### src/rtl/collide_sweep_scheduler.sv
// Purpose: steps one collision sweep of an NX x NY lattice through a single collider, writing results back in address order.
// Latency: a result reaches the write port 2 cycles after its rd_valid, at the earliest; done follows the last accepted write by 1 cycle.
// Backpressure: wr_ready=0 stalls the FIFO head. Reads stop once in_flight + fifo_count reaches DEPTH, so the FIFO cannot overflow.
//
// Ports:
//   clk, rst                      clock; asynchronous active-high reset
//   start, omega                  sweep request; omega (Q3.13) is latched when start is accepted in IDLE
//   rd_en, rd_addr                read request to population memory
//   rd_data, rd_valid             returned populations, in order, one per rd_en
//   col_f, col_omega, col_f_new   registered collider input and its combinational result
//   wr_en, wr_addr, wr_data       write request (FIFO head)
//   wr_ready                      write accepted when wr_en && wr_ready
//   busy, done                    busy in RUN/DRAIN; done pulses once per sweep
module collide_sweep_scheduler #(
  parameter int NX     = 16,
  parameter int NY     = 16,
  parameter int ADDR_W = 8,
  parameter int DEPTH  = 4
) (
  input  logic              clk,
  input  logic              rst,
  input  logic              start,
  input  logic [15:0]       omega,
  output logic              rd_en,
  output logic [ADDR_W-1:0] rd_addr,
  input  logic [143:0]      rd_data,
  input  logic              rd_valid,
  output logic [143:0]      col_f,
  output logic [15:0]       col_omega,
  input  logic [143:0]      col_f_new,
  output logic              wr_en,
  output logic [ADDR_W-1:0] wr_addr,
  output logic [143:0]      wr_data,
  input  logic              wr_ready,
  output logic              busy,
  output logic              done
);

  localparam int CW = ADDR_W + 1;          // one extra bit so the count can reach NX*NY
  localparam int PW = $clog2(DEPTH);
  localparam int NW = $clog2(DEPTH + 1);
  localparam logic [CW-1:0] LAST_C  = CW'(NX * NY - 1);
  localparam logic [CW-1:0] TOTAL_C = CW'(NX * NY);
  localparam logic [NW:0]   DEPTH_C = (NW + 1)'(DEPTH);

  typedef enum logic [1:0] {IDLE, RUN, DRAIN} state_t;

  state_t          state_q, state_d;
  logic [15:0]     omega_q, omega_d;
  logic [CW-1:0]   rd_cnt_q, rd_cnt_d;
  logic [CW-1:0]   wr_cnt_q, wr_cnt_d;
  logic [NW-1:0]   in_flight_q, in_flight_d;
  logic [NW-1:0]   fifo_cnt_q, fifo_cnt_d;
  logic            stg_vld_q, stg_vld_d;
  logic [143:0]    col_f_q, col_f_d;
  logic [143:0]    mem_q [DEPTH];
  logic [143:0]    mem_d [DEPTH];
  logic [PW-1:0]   head_q, head_d;
  logic [PW-1:0]   tail_q, tail_d;
  logic            done_q, done_d;

  logic            issue;
  logic            push;
  logic            pop;
  logic [NW:0]     credit_sum;

  always_comb begin
    credit_sum  = {1'b0, in_flight_q} + {1'b0, fifo_cnt_q};
    // Every issued read holds one credit until its result leaves the FIFO.
    issue       = (state_q == RUN) && (rd_cnt_q < TOTAL_C) && (credit_sum < DEPTH_C);
    push        = stg_vld_q;
    pop         = (fifo_cnt_q != '0) && wr_ready;

    state_d     = state_q;
    omega_d     = omega_q;
    rd_cnt_d    = rd_cnt_q;
    wr_cnt_d    = wr_cnt_q;
    in_flight_d = in_flight_q + NW'(issue) - NW'(push);
    fifo_cnt_d  = fifo_cnt_q + NW'(push) - NW'(pop);
    stg_vld_d   = rd_valid && (state_q != IDLE);
    col_f_d     = col_f_q;
    mem_d       = mem_q;
    head_d      = head_q;
    tail_d      = tail_q;
    done_d      = 1'b0;

    if (stg_vld_d) col_f_d = rd_data;
    if (issue) rd_cnt_d = rd_cnt_q + 1'b1;
    if (push) begin
      mem_d[tail_q] = col_f_new;
      tail_d        = tail_q + 1'b1;   // DEPTH is a power of 2, so pointers wrap naturally
    end
    if (pop) begin
      head_d   = head_q + 1'b1;
      wr_cnt_d = wr_cnt_q + 1'b1;
    end

    unique case (state_q)
      IDLE: begin
        if (start) begin
          omega_d  = omega;
          rd_cnt_d = '0;
          wr_cnt_d = '0;
          state_d  = RUN;
        end
      end
      RUN: begin
        if (issue && (rd_cnt_q == LAST_C)) state_d = DRAIN;
      end
      DRAIN: begin
        if (pop && (wr_cnt_q == LAST_C)) begin
          done_d  = 1'b1;
          state_d = IDLE;
        end
      end
      default: state_d = IDLE;
    endcase
  end

  always_ff @(posedge clk or posedge rst) begin
    if (rst) begin
      state_q     <= IDLE;
      omega_q     <= '0;
      rd_cnt_q    <= '0;
      wr_cnt_q    <= '0;
      in_flight_q <= '0;
      fifo_cnt_q  <= '0;
      stg_vld_q   <= 1'b0;
      col_f_q     <= '0;
      head_q      <= '0;
      tail_q      <= '0;
      done_q      <= 1'b0;
      for (int i = 0; i < DEPTH; i++) mem_q[i] <= '0;
    end else begin
      state_q     <= state_d;
      omega_q     <= omega_d;
      rd_cnt_q    <= rd_cnt_d;
      wr_cnt_q    <= wr_cnt_d;
      in_flight_q <= in_flight_d;
      fifo_cnt_q  <= fifo_cnt_d;
      stg_vld_q   <= stg_vld_d;
      col_f_q     <= col_f_d;
      head_q      <= head_d;
      tail_q      <= tail_d;
      done_q      <= done_d;
      mem_q       <= mem_d;
    end
  end

  assign rd_en     = issue;
  assign rd_addr   = rd_cnt_q[ADDR_W-1:0];
  assign col_f     = col_f_q;
  assign col_omega = omega_q;
  assign wr_en     = (fifo_cnt_q != '0);
  assign wr_addr   = wr_cnt_q[ADDR_W-1:0];
  assign wr_data   = mem_q[head_q];
  assign busy      = (state_q != IDLE);
  assign done      = done_q;

endmodule

### config.mk
export PLATFORM = asap7
export DESIGN_NAME = collide_sweep_scheduler
export DESIGN_NICKNAME = d
export VERILOG_FILES = /design/src/rtl/collide_sweep_scheduler.sv
export SDC_FILE = /design/constraint.sdc
export NUM_CORES = 1
export LEC_CHECK = 0
export BUFFER_PORTS_ARGS = -buffer_cell BUFx2_ASAP7_75t_R
export CAP_MARGIN = 20
export CORE_ASPECT_RATIO = 0.75
export CORE_MARGIN = 1.2
export CORE_UTILIZATION = 27
export CORNER = WC
export CTS_CLUSTER_DIAMETER = 5
export DETAILED_ROUTE_END_ITERATION = 16
export GPL_ROUTABILITY_DRIVEN = 0
export GPL_TIMING_DRIVEN = 0
export PLACE_DENSITY = 0.47
export REMOVE_ABC_BUFFERS = 1
export SLEW_MARGIN = 20
export SYNTH_ARGS = -nofsm -noshare
export SYNTH_HDL_FRONTEND = slang
export SYNTH_SLANG_ARGS = --single-unit
### constraint.sdc
# times in ps, capacitances in fF
create_clock -name clk -period 4600 [get_ports clk]
set_input_delay 230 -clock clk [delete_from_list [all_inputs] [get_ports clk]]
set_output_delay 230 -clock clk [all_outputs]
set_load 10 [all_outputs]
# Word-level counts from Yosys, hierarchy flattened
# Cells that the tools add are included.
# word_totals
regBits,768
output_inout_bits,324
# op_classes
bitwise_logic,2
mux,18
n_addsub,9
n_eq_ne,7
n_reduce_logical,12
magnitude_cmp,5
# ops
operator,count
$bwmux 576,1
$mux 144,3
$bmux 144 s2,1
$demux 144 s2,1
$mux 9,6
$add 9x1->9 const B,2
$eq 9x8->1 const B,2
$lt 9x9->1 const B,1
$logic_and 1x1->1,7
$add 3x1->3,2
$ge 3x3->1 const B,2
$mux 2,3
$not 2->3,2
$pmux 2 s3,1
$sub 3x1->3,2
$add 2x1->2 const B,2
$add 3x3->4,1
$lt 4x3->1 const B,1
$ne 2x2->1 const B,2
$lt 3x1->1 const B,1
$reduce_and 3->1,1
$reduce_bool 3->1,1
$eq 2x1->1 const B,1
$eq 2x2->1 const B,1
5 further kinds,6

# Depth between registers and ports, before layout
# Gate-level depths: netlist of the first run.
# logic_depth
word_depth,6
ltp_mapped,7

# Worst setup path after synthesis of the first run
# Ideal clock, no wire load.
# synth_timing
kind,register to output
start,register head_q[0]
end,output port wr_data[100]
path_stages_with_launch,7
t_arrival_ps,388.0
path_slack_ps,3982.0
t_required_ps,4370.0
n_path_buf,3
cell_sequence,DFFASRHQNx1 > BUFx3 > INVx2 > BUFx2 > BUFx2 > OAI21x1 > AO21x1
# synth_between
elab_chain_len,4
# synth_lines
item,line_no,rtl
start: declaration,58,"logic [PW-1:0] head_q, head_d;"
start signal: assignment,130,head_q <= '0;
start signal: assignment,143,head_q <= head_d;
$not 2->3 (not written as such),156,assign wr_data = mem_q[head_q];
$bmux 144 s2,156,
$mux 144 (not written as such) (2 in a row),156,
end: declaration,33,"output logic [143:0] wr_data,"
# No other way between the ends. The select of a mux whose other input is x is not followed.

# Worst setup path in the final report of the first run
# layout_timing
start,register head_q[0]
end,output port wr_data[41]
# Same word-level chain as after synthesis.

==> out/qor.csv, run 1 <==
stage,metric,value,unit
die,core,2026,sq um
layout,fin_area,749.2,sq um
layout,n_fill_cell,9541,
clocking,insertion_delay,157,ps
clocking,cts_root_buf,BUFx16f,
detailed_routing,post_drt_wl_per_cell,2.659,um
placed_design,dp_hpwl,11.44,mm
die,die_h,41.52,um
layout,nNetsFinal,5532,
logic_synthesis,syn_area_per_cell,0.1488,sq um
logic_synthesis,ys_ff_latch,768,
detailed_routing,drc,0,
global_routing,grt_pass1_wl,22.51,mm
clocking,cts.sinks,768,
die,rows,144,
setup_path,worst-endpoint-arrival,1063,ps
layout,stdcell_count,5764,
power_and_ir_drop,power_leakage,7896,nW
global_routing,overflow,0,
sta,fin_ws,3307,ps
placed_design,dpl_cell_area,668.6,sq um
setup_path,cp-end-kind,output pin,
setup_path,crit_fanout,9,
power_and_ir_drop,ir_drop,0.5076,mV
global_routing,grtUsageTotal,7.985,%
setup_path,start_kind,register,
placed_design,place_inst,5505,
setup_path,crit_required,4370,ps
clocking,cts_tree,built,
sta,final.setup.tns,0,ps
layout,syn2layout_area_growth,35.97,%
detailed_routing,ant_nets,0,
clocking,ctsHoldBuffers,0,
detailed_routing,vias,39630,
global_routing,grt_max_degree,68,
sta,finalMaxSlewViolations,0,
placed_design,portBuffers,632,
status,outcome,completed,
placed_design,dp_slack,3471,ps
layout,antenna_cells,0,
clocking,clk_path_buf_depth,4,
worst_hold_path,hold_class,register to register,
logic_synthesis,synth_top_area_cell,DFFASRHQNx1,
sta,max_slew_margin,39.29,%
detailed_routing,wirelength,15.33,mm
die,fp.dieArea,2265,sq um
logic_synthesis,synth.most_common_cell,DFFASRHQNx1,
logic_synthesis,synth_ff_type,DFFASRHQNx1,
clocking,cts_resized,0,
sta,hold_viol,0,
logic_synthesis,synth_top_area_share,52.84,%
layout,drive_above_1_share,41.61,%
sta,rsz0062_at_grt,no,
logic_synthesis,synthTopCellsByCount,"DFFASRHQNx1 (768), OA21x2 (737), NAND2x1 (723)",
logic_synthesis,synth_seq_area_share,52.84,%
logic_synthesis,ys_types,32,
detailed_routing,viasPerCell,6.876,
logic_synthesis,yosysWarnings,1,
detailed_routing,dr.pass1.iters,4,
sta,finalClockSkew,13.74,ps
die,initial_utilization,27.19,%
sta,layout_min_cycle_time,1293,ps
sta,clock.fmax,773.1,MHz
flow_run,drv_cap,0,
logic_synthesis,syn-cell-area,551.0,sq um
clocking,cts_buffers,148,
die,ios,633,
power_and_ir_drop,p_per_area,1802,nW/um^2
sta,tightest_slew,194.3,ps
logic_synthesis,postSynth.asyncResetShare,100.0,%
sta,setup_violations,0,
logic_synthesis,synthTopCellsByArea,"DFFASRHQNx1 (53%), OA21x2 (14%), NAND2x1 (11%)",
clocking,post-cts-setup-buffers,0,
detailed_routing,drt_iter0_drc,695,
setup_path,path_class,register to output pin,
sta,min_period_over_period,28.12,%
global_routing,grt_pass1_vias,35720,
die,fp.dieW,54.56,um
clocking,htreeDepth,4,
clocking,clk_pin_slew,16,ps
logic_synthesis,synthCells,3702,
## cell usage in the layout, fill, tap and decap left out, types with 9 or more instances in the layout
master | Yosys | layout
INVx4 | 0 | 12
BUFx10 | 0 | 89
BUFx3 | 49 | 15
OR2x2 | 147 | 147
NAND2x1 | 723 | 723
BUFx16f | 0 | 47
BUFx12f | 0 | 10
TIEHIx1 | 1 | 768
BUFx2 | 246 | 643
OA211x2 | 147 | 147
OR3x1 | 29 | 25
OA21x2 | 737 | 737
AND3x1 | 11 | 11
XNOR2x2 | 9 | 9
BUFx24 | 0 | 138
OAI21x1 | 151 | 151
DFFASRHQNx1 | 768 | 768
INVx1 | 336 | 334
AO21x1 | 298 | 298
INVx5 | 0 | 10
BUFx6f | 1 | 79
BUFx8 | 0 | 21
BUFx4f | 0 | 65
NOR2x1 | 10 | 10
INVx3 | 0 | 13
## cell families after synthesis
group,count (synthesis),share of synthesized area [%]
AOI/OAI and AO/OA,1337,24.79
and+or+nand+nor,947,15.14
adders and majority gates,2,0.07410
DFF,768,52.84
xor gates and xnor gates,14,0.4102
other,1,0.007939
buffers and inverters,633,6.737
## stage by stage
stage                     hold WS, ps  util (%)  total power [mW]
after floorplan                 86.06         -            0.9373
final                           91.93     36.98             1.350
after detailed placement        91.75     33.00            0.9749
after CTS                       76.06     36.98             1.362
after global placement          91.44     30.64             1.129
after global routing            84.87     36.98             1.396
## final timing paths
kind | slack, ps | startpoint | cells past startpoint | end
min in group asynchronous | 97 | rst | 2 | col_f[10]
worst max register to register | 3818 | push | 12 | mem_q[24]
worst max-delay path | 3307 | head_q[0] | 20 | wr_data[41]
worst min-delay path | 92 | wr_cnt_q[5] | 1 | wr_cnt_q[5]
max in group asynchronous | 4011 | rst | 11 | mem_q[511]
worst min register to register | 92 | wr_cnt_q[5] | 1 | wr_cnt_q[5]
## power by group
group | switching [mW] | total, mW | internal, mW
clock | 0.0908 | 0.382 | 0.290
sequential | 0.0502 | 0.324 | 0.272
combinational | 0.367 | 0.644 | 0.272
total | 0.508 | 1.35 | 0.834
## final cells by class
cell class / count / area, sq um / share of cell area, %
flip-flops and latches: 768 / 291.1 / 38.86
multi-input cells: 2300 / 222.7 / 29.73
repair buffers: 898 / 93.62 / 12.50
clock buffers: 215 / 74.97 / 10.01
tie cells: 768 / 33.59 / 4.484
inverters: 337 / 14.90 / 1.989
well taps: 434 / 12.66 / 1.689
clock inverters: 44 / 5.555 / 0.7415
## sequential cells by signal, indices dropped and copies added (netlist names)
| signal | flops |
|---|---|
| col_omega | 16 |
| done | 1 |
| col_f | 144 |
| rd_cnt_q | 9 |
| tail_q | 2 |
| head_q | 2 |
| state_q | 2 |
| in_flight_q | 3 |
| wr_cnt_q | 9 |
| push | 1 |
| fifo_cnt_q | 3 |
| mem_q | 576 |
## layer usage
| layer | share of wire (%) | routed length (um) | GRT usage (%) | vias up |
|---|---|---|---|---|
| M1 | - | - | - | 14410 |
| M5 | 4.7 | 727 | 2.431 | 8 |
| M3 | 41 | 6217 | 13.37 | 1950 |
| M6 | 0.0065 | 1 | 0 | 0 |
| M4 | 14 | 2116 | 5.116 | 506 |
| M7 | 0 | 0 | 0 | - |
| M2 | 41 | 6262 | 18.92 | 22760 |
## worst max-delay path, stage by stage, from the launching register on
cell and delay, ps:
DFFASRHQNx1 122, BUFx4f 55, BUFx3 42, BUFx4f 41
BUFx3 40, BUFx6f 34, BUFx6f 29, BUFx3 34
BUFx3 40, BUFx6f 35, BUFx4f 38, BUFx6f 34
BUFx4f 36, BUFx4f 39, BUFx4f 39, BUFx4f 39
BUFx3 37, NAND2x1 14, OA211x2 54, AO21x1 34
BUFx2 54
No activity file was read; power rests on OpenSTA's default activity.
==> inputs of run 2 (changes only) <==
==> constraint.sdc (replaced) <==
# times in ps, capacitances in fF
create_clock -name clk -period 1320 [get_ports clk]
set_input_delay 66 -clock clk [delete_from_list [all_inputs] [get_ports clk]]
set_output_delay 66 -clock clk [all_outputs]
set_load 10 [all_outputs]
==> out/qor.csv, run 2 (synthesis results as in run 1) <==
stage,metric,value,unit,change
status,outcome,completed,,
layout,nNetsFinal,6596,,+19%
layout,n_fill_cell,9875,,+3.5%
global_routing,grt_pass1_wl,24.05,mm,+6.8%
sta,finalMaxSlewViolations,0,,unchanged
power_and_ir_drop,swShare,37.55,%,-0.099 points
power_and_ir_drop,p_per_area,5847,nW/um^2,+220%
clocking,clk_pin_slew,16,ps,about the same
global_routing,grt_max_degree,68,,unchanged
layout,largest_register,mem_q,,
placed_design,place_inst,5505,,unchanged
die,die_h,41.52,um,unchanged
clocking,cts.sinks,768,,unchanged
die,fp.dieW,54.56,um,unchanged
sta,hold_ws,18.30,ps,-73.63 ps
placed_design,dpl_cell_area,668.6,sq um,unchanged
detailed_routing,viasPerCell,6.555,,-4.7%
detailed_routing,dr.pass1.iters,4,,unchanged
setup_path,cp-end-kind,output pin,,
layout,multi_input_area,222.7,sq um,unchanged
sta,hold_viol,0,,unchanged
clocking,htreeDepth,4,,unchanged
die,fp.dieArea,2265,sq um,unchanged
global_routing,grt_util_m4,4.030,%,-1.1 points
layout,regArea,291.1,sq um,unchanged
setup_path,crit_required,1254,ps,-3116 ps
detailed_routing,wirelength,15.99,mm,+4.3%
layout,fin_area,826.7,sq um,+10%
global_routing,grtUsageTotal,8.355,%,+0.37 points
power_and_ir_drop,power.switching,1.815,mW,+260%
sta,min_period_over_period,85.58,%,
global_routing,use_m3,15.12,%,+1.8 points
global_routing,grt_pass1_vias,41140,,+15%
layout,antenna_cells,0,,unchanged
sta,tightest_slew,191.4,ps,-2.915 ps
sta,max_slew_margin,40.20,%,+0.91 points
sta,fin_ws,190.3,ps,-3116 ps
sta,rsz0062_at_grt,no,,
placed_design,dp_hpwl,11.44,mm,unchanged
setup_path,start_kind,register,,
layout,largest_reg_flops,576,,unchanged
power_and_ir_drop,ir_drop,1.683,mV,+230%
power_and_ir_drop,power_leakage,8892,nW,+13%
power_and_ir_drop,design_power_total,4.833,mW,+260%
clocking,insertion_delay,157,ps,about the same
clocking,cts_tree,built,,
detailed_routing,vias,44760,,+13%
global_routing,overflow,0,,unchanged
die,ios,633,,unchanged
clocking,cts_buffers,148,,unchanged
power_and_ir_drop,p_comb_share,49.2,%,+1.5 points
flow_run,drv_cap,0,,unchanged
clocking,cts_root_buf,BUFx16f,,
detailed_routing,drt_iter0_drc,681,,-2.0%
layout,syn2layout_area_growth,50.05,%,
die,initial_utilization,27.19,%,unchanged
sta,clock.fmax,885.2,MHz,
sta,finalClockSkew,13.39,ps,-0.3510 ps
power_and_ir_drop,pwr-share-clk,27.5,%,-0.8 points
detailed_routing,post_drt_wl_per_cell,2.342,um,-12%
global_routing,grt_busiest_layer,M2,,
sta,layout_min_cycle_time,1130,ps,
layout,drive_above_1_share,51.33,%,+9.7 points
detailed_routing,ant_nets,0,,unchanged
setup_path,crit_fanout,9,,unchanged
detailed_routing,dr_wl_m4,1.905,mm,-10%
layout,stdcell_count,6828,,+18%
setup_path,worst-endpoint-arrival,1064,ps,about the same
sta,final.setup.tns,0,ps,unchanged
global_routing,grt_use_m2,20.39,%,+1.5 points
detailed_routing,drc,0,,unchanged
die,rows,144,,unchanged
setup_path,path_class,register to output pin,,
layout,final_util,40.80,%,+3.8 points
placed_design,dp_slack,355.0,ps,-3116 ps
layout,final_cell_mix,"BUFx2 (1,707), DFFASRHQNx1 (768), TIEHIx1 (768), OA21x2 (737), NAND2x1 (723)",,
clocking,clk_path_buf_depth,4,,unchanged
power_and_ir_drop,pwr-share-seq,23.3,%,-0.7 points
placed_design,portBuffers,632,,unchanged
detailed_routing,m2_length,6.581,mm,+5.1%
layout,layout.cells.most_common,BUFx2,,
power_and_ir_drop,p_int,3.010,mW,+260%
worst_hold_path,hold_class,input pin to register,,
sta,setup_violations,0,,unchanged
detailed_routing,wl_m3,6.992,mm,+12%
die,core,2026,sq um,unchanged
run 2: worst max-delay path, cell delays in order (launching register included):
cell         delay (ps)
DFFASRHQNx1         121
BUFx4f               55
BUFx3                42
BUFx4f               40
BUFx3                40
BUFx6f               34
BUFx6f               29
BUFx3                34
BUFx3                40
BUFx6f               34
BUFx4f               38
BUFx6f               34
BUFx4f               36
BUFx4f               39
BUFx4f               39
BUFx4f               40
BUFx3                37
NAND2x1              14
OA211x2              54
AO21x1               34
BUFx2                54
run 2: what timing repair did:
action	CTS	global route
setup buffers	0	0
hold endpoints to repair	851	0
resized for setup	0	0
hold buffers	1064	0
run 2: worst paths after layout:
path / depth (start not counted) / end / slack (ps) / from
min reg2reg: 1 / wr_cnt_q[5] / 92 / wr_cnt_q[5]
min in group asynchronous: 6 / col_f[17] / 42 / rst
max in group asynchronous: 14 / mem_q[460] / 839 / rst
max reg2reg: 13 / mem_q[131] / 517 / push
min: 4 / head_q[0] / 18 / wr_ready
max: 20 / wr_data[41] / 190 / head_q[0]
run 2: cell type report:
cell class                 instances  area share [%]
multi-input combinational       2300           26.94
tap                              434           1.531
tie                              768           4.063
clock buffer                     215           9.068
timing repair buffer            1962           20.71
sequential                       768           35.22
inverter                         337           1.802
clock inverter                    44          0.6719
run 2: power by group through the flow:
stage / clock network [mW] / logic [mW] / registers, mW
global route: 1.37 / 2.48 / 1.14
finish: 1.33 / 2.38 / 1.13
CTS: 1.34 / 2.39 / 1.13
floorplan: 0 / 1.87 / 1.18
global placement: 0 / 2.15 / 1.23
detailed placement: 0 / 2.25 / 1.13
run 2: per-layer routing:
| layer | part of all wire, % | up-vias |
|---|---|---|
| M7 | 0 | - |
| M2 | 41 | 25470 |
| M1 | - | 16540 |
| M5 | 3.2 | 2 |
| M3 | 44 | 2264 |
| M4 | 12 | 481 |
| M6 | 0 | 0 |
==> inputs of run 3 (changes only) <==
--- a/config.mk
+++ b/config.mk
@@ -15,7 +15,7 @@
 export DETAILED_ROUTE_END_ITERATION = 16
 export GPL_ROUTABILITY_DRIVEN = 0
 export GPL_TIMING_DRIVEN = 0
-export PLACE_DENSITY = 0.47
+export PLACE_DENSITY = 0.48
 export REMOVE_ABC_BUFFERS = 1
 export SLEW_MARGIN = 20
 export SYNTH_ARGS = -nofsm -noshare
==> constraint.sdc (replaced) <==
# times in ps, capacitances in fF
create_clock -name clk -period 910 [get_ports clk]
set_input_delay 45.5 -clock clk [delete_from_list [all_inputs] [get_ports clk]]
set_output_delay 45.5 -clock clk [all_outputs]
set_load 10 [all_outputs]
==> out/qor.csv, run 3 (synthesis results as in run 1) <==
stage,metric,value,unit,change
placed_design,dp_hpwl,11.32,mm,-1.1%
sta,finalClockSkew,14.46,ps,+1.076 ps
sta,min_period_over_period,94.69,%,
sta,setup_violations,0,,unchanged
setup_path,cp_slowest_cell,DFFASRHQNx1,,
sta,fin_ws,48.31,ps,-142.0 ps
setup_path,setup.worst_path.start,head_q[0],,
power_and_ir_drop,power.switching,2.640,mW,+45%
global_routing,grt_pass1_wl,24.12,mm,+0.26%
sta,tightest_slew,186.5,ps,-4.853 ps
layout,nNetsFinal,6759,,+2.5%
die,initial_utilization,27.19,%,unchanged
setup_path,max_stage_delay,85,ps,-36 ps
worst_hold_path,hp-start,rd_data[5],,
die,rows,144,,unchanged
setup_path,crit_top_cell,BUFx4f,,
layout,final_cell_mix,"BUFx2 (1,890), DFFASRHQNx1 (768), TIEHIx1 (768), OA21x2 (737), NAND2x1 (723)",,
layout,layout.cells.most_common,BUFx2,,
detailed_routing,drt_iter0_drc,723,,+6.2%
power_and_ir_drop,swShare,38.21,%,+0.66 points
clocking,cts_root_buf,BUFx16f,,
setup_path,crit_required,865,ps,-389 ps
detailed_routing,wirelength,16.15,mm,+0.98%
layout,antenna_cells,0,,unchanged
sta,finalMaxSlewViolations,0,,unchanged
setup_path,ff2ff_setup_slack,147,ps,-370 ps
layout,drive_above_1_share,52.52,%,+1.2 points
die,core,2026,sq um,unchanged
power_and_ir_drop,power_leakage,8940,nW,+0.54%
worst_hold_path,min_to,col_f[5],,
layout,syn2layout_area_growth,51.63,%,
setup_path,start_kind,register,,
layout,n_fill_cell,9719,,-1.6%
setup_path,crit_buf_inv,11,,-6
layout,largest_reg_flops,576,,unchanged
power_and_ir_drop,p_comb_share,50.2,%,+1.0 points
setup_path,path_class,register to output pin,,
setup_path,worstRegToRegCells,12,,-1
power_and_ir_drop,ir_drop,3.198,mV,+90%
detailed_routing,post_drt_wl_per_cell,2.310,um,-1.3%
worst_hold_path,min_path_cells,5,,+1
placed_design,dpl_cell_area,667.8,sq um,-0.12%
sta,rsz0062_at_grt,no,,
detailed_routing,vias,45720,,+2.2%
global_routing,grtUsageTotal,8.386,%,+0.030 points
global_routing,grt_pass1_vias,41510,,+0.90%
clocking,cts.sinks,768,,unchanged
flow_run,drv_cap,0,,unchanged
global_routing,overflow,0,,unchanged
sta,max_slew_margin,41.71,%,+1.5 points
setup_path,worst-endpoint-arrival,816,ps,-248 ps
layout,largest_register,mem_q,,
detailed_routing,viasPerCell,6.542,,-0.20%
setup_path,cp-end-kind,output pin,,
sta,hold_viol,0,,unchanged
power_and_ir_drop,p_per_area,8271,nW/um^2,+41%
die,ios,633,,unchanged
power_and_ir_drop,pwr-share-seq,23.6,%,+0.3 points
power_and_ir_drop,pwr-share-clk,26.2,%,-1.3 points
sta,final.setup.tns,0,ps,unchanged
setup_path,crit_fanout,23,,+14
clocking,clk_path_buf_depth,3,,-1
setup_path,regToRegEndpoint,mem_q[172],,
clocking,insertion_delay,150,ps,-7 ps
global_routing,grt_max_degree,66,,-2.9%
setup_path,r2r_start,push,,
power_and_ir_drop,design_power_total,6.910,mW,+43%
layout,final_util,41.24,%,+0.43 points
sta,clock.fmax,1161,MHz,
setup_path,critPathTopFamily,buffers and inverters,,
die,die_h,41.52,um,unchanged
die,fp.dieArea,2265,sq um,unchanged
worst_hold_path,hold_class,input pin to register,,
clocking,htreeDepth,4,,unchanged
detailed_routing,ant_nets,0,,unchanged
setup_path,cp_cell_sequence,BUFx3 -> BUFx6f -> BUFx6f -> BUFx3 -> BUFx4f -> BUFx4f -> BUFx3 -> BUFx4f -> BUFx4f -> BUFx4f -> NAND2x1 -> OA211x2 -> AO21x1 -> BUFx4f,,
power_and_ir_drop,p_int,4.261,mW,+42%
layout,fin_area,835.4,sq um,+1.1%
sta,layout_min_cycle_time,861.7,ps,
die,fp.dieW,54.56,um,unchanged
detailed_routing,drc,0,,unchanged
clocking,cts_tree,built,,
status,outcome,completed,,
placed_design,dp_slack,-25.57,ps,-380.6 ps
clocking,cts_buffers,133,,-10%
detailed_routing,dr.pass1.iters,4,,unchanged
placed_design,portBuffers,632,,unchanged
clocking,clk_pin_slew,16,ps,about the same
[run 3: changes by cell type in the layout (fill, tap and decap cells not counted), moves of 4 or more]
| cell | previous run | this run |
|---|---|---|
| BUFx2 | 1707 | 1890 |
| BUFx16f | 47 | 37 |
| INVx3 | 13 | 21 |
| INVx8 | 0 | 4 |
| BUFx12f | 10 | 5 |
| BUFx3 | 15 | 24 |
| BUFx4f | 65 | 57 |
| BUFx6f | 79 | 61 |
[run 3: cell type report]
class | count | area (sq um) | area share [%]
flip-flops and latches | 768 | 291.1 | 34.85
multi-input cells | 2300 | 222.7 | 26.66
repair buffers | 2140 | 184.1 | 22.03
clock buffers | 188 | 67.72 | 8.106
tie cells | 768 | 33.59 | 4.021
inverters | 337 | 14.90 | 1.784
well taps | 434 | 12.66 | 1.515
clock inverters | 54 | 8.661 | 1.037
[run 3: what timing repair did]
| item | in CTS | in global routing |
|---|---|---|
| resized for setup | 15 | 5 |
| gates cloned | 1 | 0 |
| hold buffers | 1150 | 102 |
| setup buffers | 6 | 0 |
| endpoints found under the setup margin | 51 | 8 |
| endpoints found under the hold margin | 855 | 102 |
[run 3: power groups by stage]
| stage | clock network, mW | registers (mW) | logic (mW) |
|---|---|---|---|
| after floorplan | 0 | 1.71 | 2.60 |
| after global placement | 0 | 1.75 | 2.69 |
| after detailed placement | 0 | 1.64 | 3.26 |
| after CTS | 1.83 | 1.63 | 3.49 |
| after global routing | 1.87 | 1.66 | 3.62 |
| final | 1.81 | 1.63 | 3.47 |
[run 3: layer usage]
metal | up-vias | wire length, um | global-route usage, %
M5 | 4 | 498 | 1.836
M1 | 16860 | - | -
M7 | - | 0 | 0
M6 | 0 | 7 | 0
M4 | 454 | 2008 | 4.443
M3 | 2461 | 7012 | 14.92
M2 | 25940 | 6619 | 20.31
[run 3: how the worst max path moves through the flow]
stage               cells past startpoint      endpoint  slack [ps]
global route                           14  wr_data[123]           2
CTS                                    15  wr_data[123]           3
finish                                 14  wr_data[123]          48
floorplan                               3    wr_data[0]       -3002
global placement                        4  wr_data[123]       -4627
detailed placement                     20   wr_data[68]         -26
[run 3: through the flow]
stage	instances	hold slack (ps)
after CTS	6890	-18.97
after global placement	5239	85.74
after global routing	6989	-0.2827
final	6989	13.41
after floorplan	4173	60.35
after detailed placement	5499	74.57
[run 3: worst min-delay path, cell delays in order]
cell,delay (ps)
BUFx2,23
BUFx2,28
BUFx2,29
OA21x2,35
BUFx2,26
